File: config.mk
export PLATFORM = asap7
export DESIGN_NAME = elevator_call_latch_flat
export DESIGN_NICKNAME = d
export VERILOG_FILES = /design/src/rtl/elevator_call_latch_pkg.sv /design/src/rtl/elevator_call_latch_if.sv /design/src/rtl/elevator_call_latch_debounce.sv /design/src/rtl/elevator_call_latch.sv /design/src/flat_wrapper.sv
export SDC_FILE = /design/constraint.sdc
export NUM_CORES = 1
export LEC_CHECK = 0
export BUFFER_PORTS_ARGS = -buffer_cell BUFx2_ASAP7_75t_R
export CORE_ASPECT_RATIO = 1.1
export CORE_MARGIN = 0.75
export CORE_UTILIZATION = 55
export CORNER = BC
export DETAILED_ROUTE_END_ITERATION = 8
export GPL_TIMING_DRIVEN = 0
export HOLD_SLACK_MARGIN = 15.0
export PLACE_DENSITY_LB_ADDON = 0.15
export SLEW_MARGIN = 15
export SYNTH_ARGS = -nofsm -noshare
export SYNTH_HDL_FRONTEND = slang
export SYNTH_SLANG_ARGS = --single-unit
File: constraint.sdc
# times in ps, capacitances in fF
create_clock -name clk -period 257 [get_ports clk]
set_clock_uncertainty 5 [all_clocks]
set_input_delay 12.85 -clock clk [delete_from_list [all_inputs] [get_ports clk]]
set_output_delay 12.85 -clock clk [all_outputs]
set_load 0.5 [all_outputs]
File: src/rtl/elevator_call_latch_pkg.sv
// Shared elevator definitions: floor/clear-mask encodings, debounce state type
// and small decode helpers used by the call latch and the controller.
package elevator_pkg;

    localparam int NUM_FLOORS = 3;

    localparam logic [2:0] CLR_CAB = 3'b100;
    localparam logic [2:0] CLR_UP  = 3'b010;
    localparam logic [2:0] CLR_DN  = 3'b001;

    localparam logic [1:0] FLOOR_NONE = 2'd0;
    localparam logic [1:0] FLOOR_1    = 2'd1;
    localparam logic [1:0] FLOOR_2    = 2'd2;
    localparam logic [1:0] FLOOR_3    = 2'd3;

    typedef enum logic [1:0] {
        DB_LOW     = 2'd0,
        DB_CONF_HI = 2'd1,
        DB_HIGH    = 2'd2,
        DB_CONF_LO = 2'd3
    } db_state_t;

    // One-hot sensor vector to floor number; anything not exactly one-hot is "between floors".
    function automatic logic [1:0] encode_floor(input logic [NUM_FLOORS-1:0] sens);
        logic [1:0] floor_v;
        case (sens)
            3'b001:  floor_v = FLOOR_1;
            3'b010:  floor_v = FLOOR_2;
            3'b100:  floor_v = FLOOR_3;
            default: floor_v = FLOOR_NONE;
        endcase
        return floor_v;
    endfunction

    function automatic logic multi_hot(input logic [NUM_FLOORS-1:0] sens);
        logic multi_v;
        case (sens)
            3'b000, 3'b001, 3'b010, 3'b100: multi_v = 1'b0;
            default:                        multi_v = 1'b1;
        endcase
        return multi_v;
    endfunction

endpackage

File: src/rtl/elevator_call_latch_if.sv
// Controller-facing bundle of the call latch: clear requests in, pending
// request vectors and floor status out.
interface elevator_call_latch_if;
    import elevator_pkg::*;

    logic                  clr_valid;
    logic [1:0]            clr_floor;
    logic [2:0]            clr_mask;
    logic [NUM_FLOORS-1:0] pend_f;
    logic [NUM_FLOORS-1:0] pend_u;
    logic [NUM_FLOORS-1:0] pend_d;
    logic [NUM_FLOORS-1:0] arrive;
    logic [1:0]            at_floor;
    logic                  sensor_err;

    modport master (
        output clr_valid, clr_floor, clr_mask,
        input  pend_f, pend_u, pend_d, arrive, at_floor, sensor_err
    );

    modport slave (
        input  clr_valid, clr_floor, clr_mask,
        output pend_f, pend_u, pend_d, arrive, at_floor, sensor_err
    );
endinterface

File: src/rtl/elevator_call_latch_debounce.sv
// call_debounce: 2-flop synchronizer, optional debounce FSM (ELEVATOR_CALL_DEBOUNCE_EN)
// and rising-edge detector for one raw asynchronous input.
module call_debounce
    import elevator_pkg::*;
#(
    parameter int DEBOUNCE_CYCLES = 4,
    parameter int CNT_W           = $clog2(DEBOUNCE_CYCLES + 1)
) (
    input  logic clk,
    input  logic rst_n,
    input  logic raw,
    output logic level,
    output logic rise
);

    logic sync1_r;
    logic sync2_r;
    logic level_s;
    logic prev_r;

    // Two-stage synchronizer for the asynchronous raw level.
    always_ff @(posedge clk or negedge rst_n) begin
        if (!rst_n) begin
            sync1_r <= 1'b0;
            sync2_r <= 1'b0;
        end else begin
            sync1_r <= raw;
            sync2_r <= sync1_r;
        end
    end

`ifdef ELEVATOR_CALL_DEBOUNCE_EN
    localparam logic SINGLE_SAMPLE = (DEBOUNCE_CYCLES == 1);

    db_state_t        state_r;
    db_state_t        state_nxt_s;
    logic [CNT_W-1:0] cnt_r;
    logic [CNT_W-1:0] cnt_nxt_s;
    logic             reach_s;

    assign reach_s = ((cnt_r + CNT_W'(1)) == CNT_W'(DEBOUNCE_CYCLES));

    // Debounce state and sample counter registers.
    always_ff @(posedge clk or negedge rst_n) begin
        if (!rst_n) begin
            state_r <= DB_LOW;
            cnt_r   <= '0;
        end else begin
            state_r <= state_nxt_s;
            cnt_r   <= cnt_nxt_s;
        end
    end

    // Next state: a level change is accepted only after DEBOUNCE_CYCLES equal samples.
    always_comb begin
        state_nxt_s = state_r;
        cnt_nxt_s   = '0;
        case (state_r)
            DB_LOW: begin
                if (sync2_r) begin
                    if (SINGLE_SAMPLE) begin
                        state_nxt_s = DB_HIGH;
                    end else begin
                        state_nxt_s = DB_CONF_HI;
                        cnt_nxt_s   = CNT_W'(1);
                    end
                end else begin
                    state_nxt_s = DB_LOW;
                end
            end
            DB_CONF_HI: begin
                if (!sync2_r) begin
                    state_nxt_s = DB_LOW;
                end else if (reach_s) begin
                    state_nxt_s = DB_HIGH;
                end else begin
                    cnt_nxt_s = cnt_r + CNT_W'(1);
                end
            end
            DB_HIGH: begin
                if (!sync2_r) begin
                    if (SINGLE_SAMPLE) begin
                        state_nxt_s = DB_LOW;
                    end else begin
                        state_nxt_s = DB_CONF_LO;
                        cnt_nxt_s   = CNT_W'(1);
                    end
                end else begin
                    state_nxt_s = DB_HIGH;
                end
            end
            DB_CONF_LO: begin
                if (sync2_r) begin
                    state_nxt_s = DB_HIGH;
                end else if (reach_s) begin
                    state_nxt_s = DB_LOW;
                end else begin
                    cnt_nxt_s = cnt_r + CNT_W'(1);
                end
            end
            default: begin
                state_nxt_s = DB_LOW;
            end
        endcase
    end

    assign level_s = (state_r == DB_HIGH) || (state_r == DB_CONF_LO);
`else
    localparam int unused_cfg = DEBOUNCE_CYCLES + CNT_W;

    assign level_s = sync2_r;
`endif

    // Previous debounced level for edge detection.
    always_ff @(posedge clk or negedge rst_n) begin
        if (!rst_n) begin
            prev_r <= 1'b0;
        end else begin
            prev_r <= level_s;
        end
    end

    assign level = level_s;
    assign rise  = level_s & ~prev_r;

endmodule

File: src/rtl/elevator_call_latch.sv
// elevator_call_latch: conditions 12 raw button/sensor inputs and latches sticky
// call requests for the controller. Debounce is built when ELEVATOR_CALL_DEBOUNCE_EN is defined.
module elevator_call_latch
    import elevator_pkg::*;
#(
    parameter int DEBOUNCE_CYCLES = 4,
    parameter int CNT_W           = $clog2(DEBOUNCE_CYCLES + 1)
) (
    input  logic                  clk,
    input  logic                  rst_n,
    input  logic                  f1,
    input  logic                  f2,
    input  logic                  f3,
    input  logic                  u1,
    input  logic                  u2,
    input  logic                  u3,
    input  logic                  d1,
    input  logic                  d2,
    input  logic                  d3,
    input  logic                  s1,
    input  logic                  s2,
    input  logic                  s3,
    elevator_call_latch_if.slave  bus
);

    logic [11:0]           raw_s;
    logic [11:0]           level_s;
    logic [11:0]           rise_s;
    logic [8:0]            btn_level_unused_s;
    logic [NUM_FLOORS-1:0] sens_s;
    logic [NUM_FLOORS-1:0] clr_sel_s;
    logic [NUM_FLOORS-1:0] clr_f_s;
    logic [NUM_FLOORS-1:0] clr_u_s;
    logic [NUM_FLOORS-1:0] clr_d_s;
    logic [NUM_FLOORS-1:0] pend_f_nxt_s;
    logic [NUM_FLOORS-1:0] pend_u_nxt_s;
    logic [NUM_FLOORS-1:0] pend_d_nxt_s;
    logic [1:0]            at_floor_nxt_s;
    logic                  multi_s;

    logic [NUM_FLOORS-1:0] pend_f_r;
    logic [NUM_FLOORS-1:0] pend_u_r;
    logic [NUM_FLOORS-1:0] pend_d_r;
    logic [NUM_FLOORS-1:0] arrive_r;
    logic [1:0]            at_floor_r;
    logic                  sensor_err_r;

    // Index map: [2:0] cab, [5:3] up, [8:6] down, [11:9] sensors; bit0 of each group is floor 1.
    assign raw_s = {s3, s2, s1, d3, d2, d1, u3, u2, u1, f3, f2, f1};

    for (genvar i = 0; i < 12; i++) begin : g_in
        call_debounce #(
            .DEBOUNCE_CYCLES(DEBOUNCE_CYCLES),
            .CNT_W          (CNT_W)
        ) u_db (
            .clk  (clk),
            .rst_n(rst_n),
            .raw  (raw_s[i]),
            .level(level_s[i]),
            .rise (rise_s[i])
        );
    end

    assign btn_level_unused_s = level_s[8:0];
    assign sens_s             = level_s[11:9];

    // Decode the controller's clear strobe into per-group bit masks.
    always_comb begin
        clr_sel_s = 3'b000;
        if (bus.clr_valid && (bus.clr_floor != FLOOR_NONE)) begin
            clr_sel_s = 3'b001 << (bus.clr_floor - 2'd1);
        end else begin
            clr_sel_s = 3'b000;
        end
        clr_f_s = ((bus.clr_mask & CLR_CAB) != 3'b000) ? clr_sel_s : 3'b000;
        clr_u_s = ((bus.clr_mask & CLR_UP)  != 3'b000) ? clr_sel_s : 3'b000;
        clr_d_s = ((bus.clr_mask & CLR_DN)  != 3'b000) ? clr_sel_s : 3'b000;
    end

    // Set is OR-ed in after the clear so a coincident press survives.
    always_comb begin
        pend_f_nxt_s   = (pend_f_r & ~clr_f_s) | rise_s[2:0];
        pend_u_nxt_s   = (pend_u_r & ~clr_u_s) | rise_s[5:3];
        pend_d_nxt_s   = (pend_d_r & ~clr_d_s) | rise_s[8:6];
        at_floor_nxt_s = encode_floor(sens_s);
        multi_s        = multi_hot(sens_s);
    end

    // Output registers: pending requests, arrival pulses, floor status, sticky error.
    always_ff @(posedge clk or negedge rst_n) begin
        if (!rst_n) begin
            pend_f_r     <= 3'b000;
            pend_u_r     <= 3'b000;
            pend_d_r     <= 3'b000;
            arrive_r     <= 3'b000;
            at_floor_r   <= FLOOR_NONE;
            sensor_err_r <= 1'b0;
        end else begin
            pend_f_r     <= pend_f_nxt_s;
            pend_u_r     <= pend_u_nxt_s;
            pend_d_r     <= pend_d_nxt_s;
            arrive_r     <= rise_s[11:9];
            at_floor_r   <= at_floor_nxt_s;
            sensor_err_r <= sensor_err_r | multi_s;
        end
    end

    assign bus.pend_f     = pend_f_r;
    assign bus.pend_u     = pend_u_r;
    assign bus.pend_d     = pend_d_r;
    assign bus.arrive     = arrive_r;
    assign bus.at_floor   = at_floor_r;
    assign bus.sensor_err = sensor_err_r;

endmodule

File: src/flat_wrapper.sv
// flat-port wrapper written by rule: the top's interface ports become plain ports
module elevator_call_latch_flat import elevator_pkg::*;
#(
    parameter int DEBOUNCE_CYCLES = 4,
    parameter int CNT_W           = $clog2(DEBOUNCE_CYCLES + 1)
)
  (clk, rst_n, f1, f2, f3, u1, u2, u3, d1, d2, d3, s1, s2, s3, bus_clr_valid, bus_clr_floor, bus_clr_mask, bus_pend_f, bus_pend_u, bus_pend_d, bus_arrive, bus_at_floor, bus_sensor_err);
  elevator_call_latch_if bus_i ();
  input  logic clk;
  input  logic rst_n;
  input  logic f1;
  input  logic f2;
  input  logic f3;
  input  logic u1;
  input  logic u2;
  input  logic u3;
  input  logic d1;
  input  logic d2;
  input  logic d3;
  input  logic s1;
  input  logic s2;
  input  logic s3;
  input wire logic [$bits(bus_i.clr_valid)-1:0] bus_clr_valid;
  input wire logic [$bits(bus_i.clr_floor)-1:0] bus_clr_floor;
  input wire logic [$bits(bus_i.clr_mask)-1:0] bus_clr_mask;
  output wire logic [$bits(bus_i.pend_f)-1:0] bus_pend_f;
  output wire logic [$bits(bus_i.pend_u)-1:0] bus_pend_u;
  output wire logic [$bits(bus_i.pend_d)-1:0] bus_pend_d;
  output wire logic [$bits(bus_i.arrive)-1:0] bus_arrive;
  output wire logic [$bits(bus_i.at_floor)-1:0] bus_at_floor;
  output wire logic [$bits(bus_i.sensor_err)-1:0] bus_sensor_err;
  assign bus_i.clr_valid = bus_clr_valid;
  assign bus_i.clr_floor = bus_clr_floor;
  assign bus_i.clr_mask = bus_clr_mask;
  assign bus_pend_f = bus_i.pend_f;
  assign bus_pend_u = bus_i.pend_u;
  assign bus_pend_d = bus_i.pend_d;
  assign bus_arrive = bus_i.arrive;
  assign bus_at_floor = bus_i.at_floor;
  assign bus_sensor_err = bus_i.sensor_err;
  elevator_call_latch #(.DEBOUNCE_CYCLES(DEBOUNCE_CYCLES), .CNT_W(CNT_W)) u_core (.clk(clk), .rst_n(rst_n), .f1(f1), .f2(f2), .f3(f3), .u1(u1), .u2(u2), .u3(u3), .d1(d1), .d2(d2), .d3(d3), .s1(s1), .s2(s2), .s3(s3), .bus(bus_i));
endmodule
==> flow_summary.ini <==
[sta]
fin_ws_ps = 119
finalHoldViolations = 0
slew_headroom_pct = 49.4
slew_viol_final = 0
fin_crit_sh_pct = 53.6
rsz0062_at_grt = false
worstMarginPinSlew_ps = 162
setup_viol = 0
min_period_ps = 138
setup_tns_ps = 0
fmax_ghz = 7.27

[route]
wl_per_cell_um = 1.42
detail-route-antenna-nets = 0
dr.pass1.iters = 4
remaining_drc_errors = 0
viasPerCell = 5.11
via_count = 1795
drt_iter0_drc = 38
totalWireLength_um = 497

[clock_tree]
clk_pin_slew_ps = 34
cts_inserted_buffers = 5
clock_latency_ps = 42
root_buffer = BUFx2
cts_sinks = 51
cts_max_path_buffers = 2
ctsHoldBuffers = 81
cts_tree = done
cts_setup_buffers = 0
htree_levels = 2
cts_resized = 0

[worst_setup_path]
cp_max_fo = 2
worstSetupStartpoint = u_core.bus.sensor_err
crit_type = flop to output pin
r2r_slack_ps = 136
r2r_end = u_core.bus.at_floor[0]
cpMaxStageDelayCell = DFFASRHQNx1
reg2reg_depth = 2
cp-start-kind = flop
crit_chain = INVx1 > BUFx2
crit_end = bus_sensor_err
regToRegStartpoint = u_core.g_in[11].u_db.level
worstPathArrival_ps = 120
crit_required_ps = 239
cpPeakStageDelay_ps = 52
end_kind = output pin

[place]
dp_hpwl_um = 243
routabilityCongestion = 0.505
place_area_um2 = 30.9
place_inst = 261
dpl_worst_slack_ps = 142
port-buffer-count = 34

[layout]
num_antenna_cells = 0
final_core_util_pct = 87.8
drive_gt1_share_pct = 47.2
fin_area_um2 = 37.8
final_cells = 351
nets = 320
final.fill_count = 157
synthToLayoutAreaGrowth_pct = 52.7

[pwr]
p_leak_nw = 16.4
cellPowerDensity_mw_per_mm2 = 13900
vdd_drop_max_mv = 3.59

[global_route]
grt_max_degree = 52
grt_usage_pct = 10.4
grt_pass1_wl_um = 825
grt_pass1_vias = 1790
gr-total-overflow = 0

[logic_synthesis]
syn_area_um2 = 24.7
yosys_warnings = 1
seq_area_frac_synth_pct = 78.1
syn_avg_cell_area_um2 = 0.195
yosysUniqueCellTypes = 12
synthCells = 127
synth-seq-cells = 51

[floorplanning]
die_x_um = 7.90
core_um2 = 43.0
top_level_ports = 35
rows = 25
die-area_um2 = 67.4
die_h_um = 8.54
start_util_pct = 57.5

[worst_hold_path]
hold_path_class = input pin to flop

[job]
max_cap_violations = 0

[status]
status = finished clean
-- cell usage after synthesis --
master       instances  area share, %
AOI21x1              3            1.4
OAI22x1              6            3.5
AND4x2               6            2.8
AO21x2               3            1.2
DFFASRHQNx1         51             78
AND3x2               1           0.41
INVx1               47            8.3
AND2x2               5            1.8
MAJx2                1           0.53
XOR2x2               2            1.3
TIEHIx1              1           0.18
NAND2x1              1           0.35
-- state kept, by name (all words and copies together) (netlist names) --
name and flops:
u_core.g_in.u_db.level 12, u_core.g_in.u_db.prev_r 12, u_core.g_in.u_db.sync1_r 12, u_core.bus.arrive 3, u_core.bus.pend_d 3, u_core.bus.pend_f 3
u_core.bus.pend_u 3, u_core.bus.at_floor 2, u_core.bus.sensor_err 1
-- stage by stage --
stage | hold slack [ps] | total power, mW
after detailed placement | 8.95 | 0.322
after floorplan | -9.05 | 0.298
final | 17.4 | 0.526
after global placement | 8.90 | 0.321
after global routing | 16.5 | 0.540
after CTS | 15.2 | 0.522
-- how the worst min path moves through the flow --
| stage | to | cells past startpoint | startpoint |
|---|---|---|---|
| floorplan | u_core.bus.arrive[0] | 0 | rst_n |
| finish | u_core.bus.pend_u[0] | 5 | bus_clr_mask[1] |
| global placement | u_core.g_in[0].u_db.sync1_r | 1 | f1 |
| detailed placement | u_core.g_in[4].u_db.sync1_r | 1 | u2 |
| global route | u_core.bus.pend_f[1] | 5 | bus_clr_floor[0] |
| CTS | u_core.bus.pend_f[1] | 5 | bus_clr_floor[0] |
-- power breakdown --
group / switching [mW] / total (mW) / internal (mW) / leakage [nW]
Sequential: 0.0103 / 0.267 / 0.257 / 6.12
Combinational: 0.0365 / 0.0798 / 0.0433 / 9.50
Clock: 0.0964 / 0.180 / 0.0834 / 0.756
-- worst max-delay path: cells and delay by family (launching register included) --
family | cells | cell delay, ps
flops | 1 | 52
buf+inv | 2 | 25
-- metal layers --
layer / routed length (um) / global-route usage (%)
M7: 0 / 0
M6: 0 / 0
M5: 14 / 2.52
M4: 51 / 3.34
M3: 289 / 24.3
M2: 141 / 20.3
-- kinds of logic (layout without fill, tap and decap cells) --
logic type | Yosys count | in the layout | synth area share, %
flops | 51 | 51 | 78.1
buf+inv | 47 | 171 | 8.31
simple gates | 13 | 13 | 5.36
compound gates | 12 | 12 | 6.19
xor+xnor | 2 | 2 | 1.30
fa+ha+maj | 1 | 1 | 0.530
other cells | 1 | 51 | 0.177
-- area by class of cell --
class	count	area, um^2	area share, %
Sequential cell	51	19.3	51.2
Timing Repair Buffer	116	8.46	22.4
Clock buffer	7	0.831	2.20
Tap cell	50	1.46	3.86
Multi-Input combinational cell	28	3.31	8.76
Tie cell	51	2.23	5.91
Clock inverter	1	0.102	0.270
Inverter	47	2.06	5.44
-- cell usage in the layout (no fill, tap or decap), drive strengths merged --
cell type,count
OAI22,6
AND3,1
AOI21,3
XOR2,2
AND4,6
AND2,5
INV,48
NAND2,1
BUF,123
AO21,3
TIEHI,51
MAJ,1
DFFASRHQN,51
Note: power is estimated with default switching activity, not from simulation.
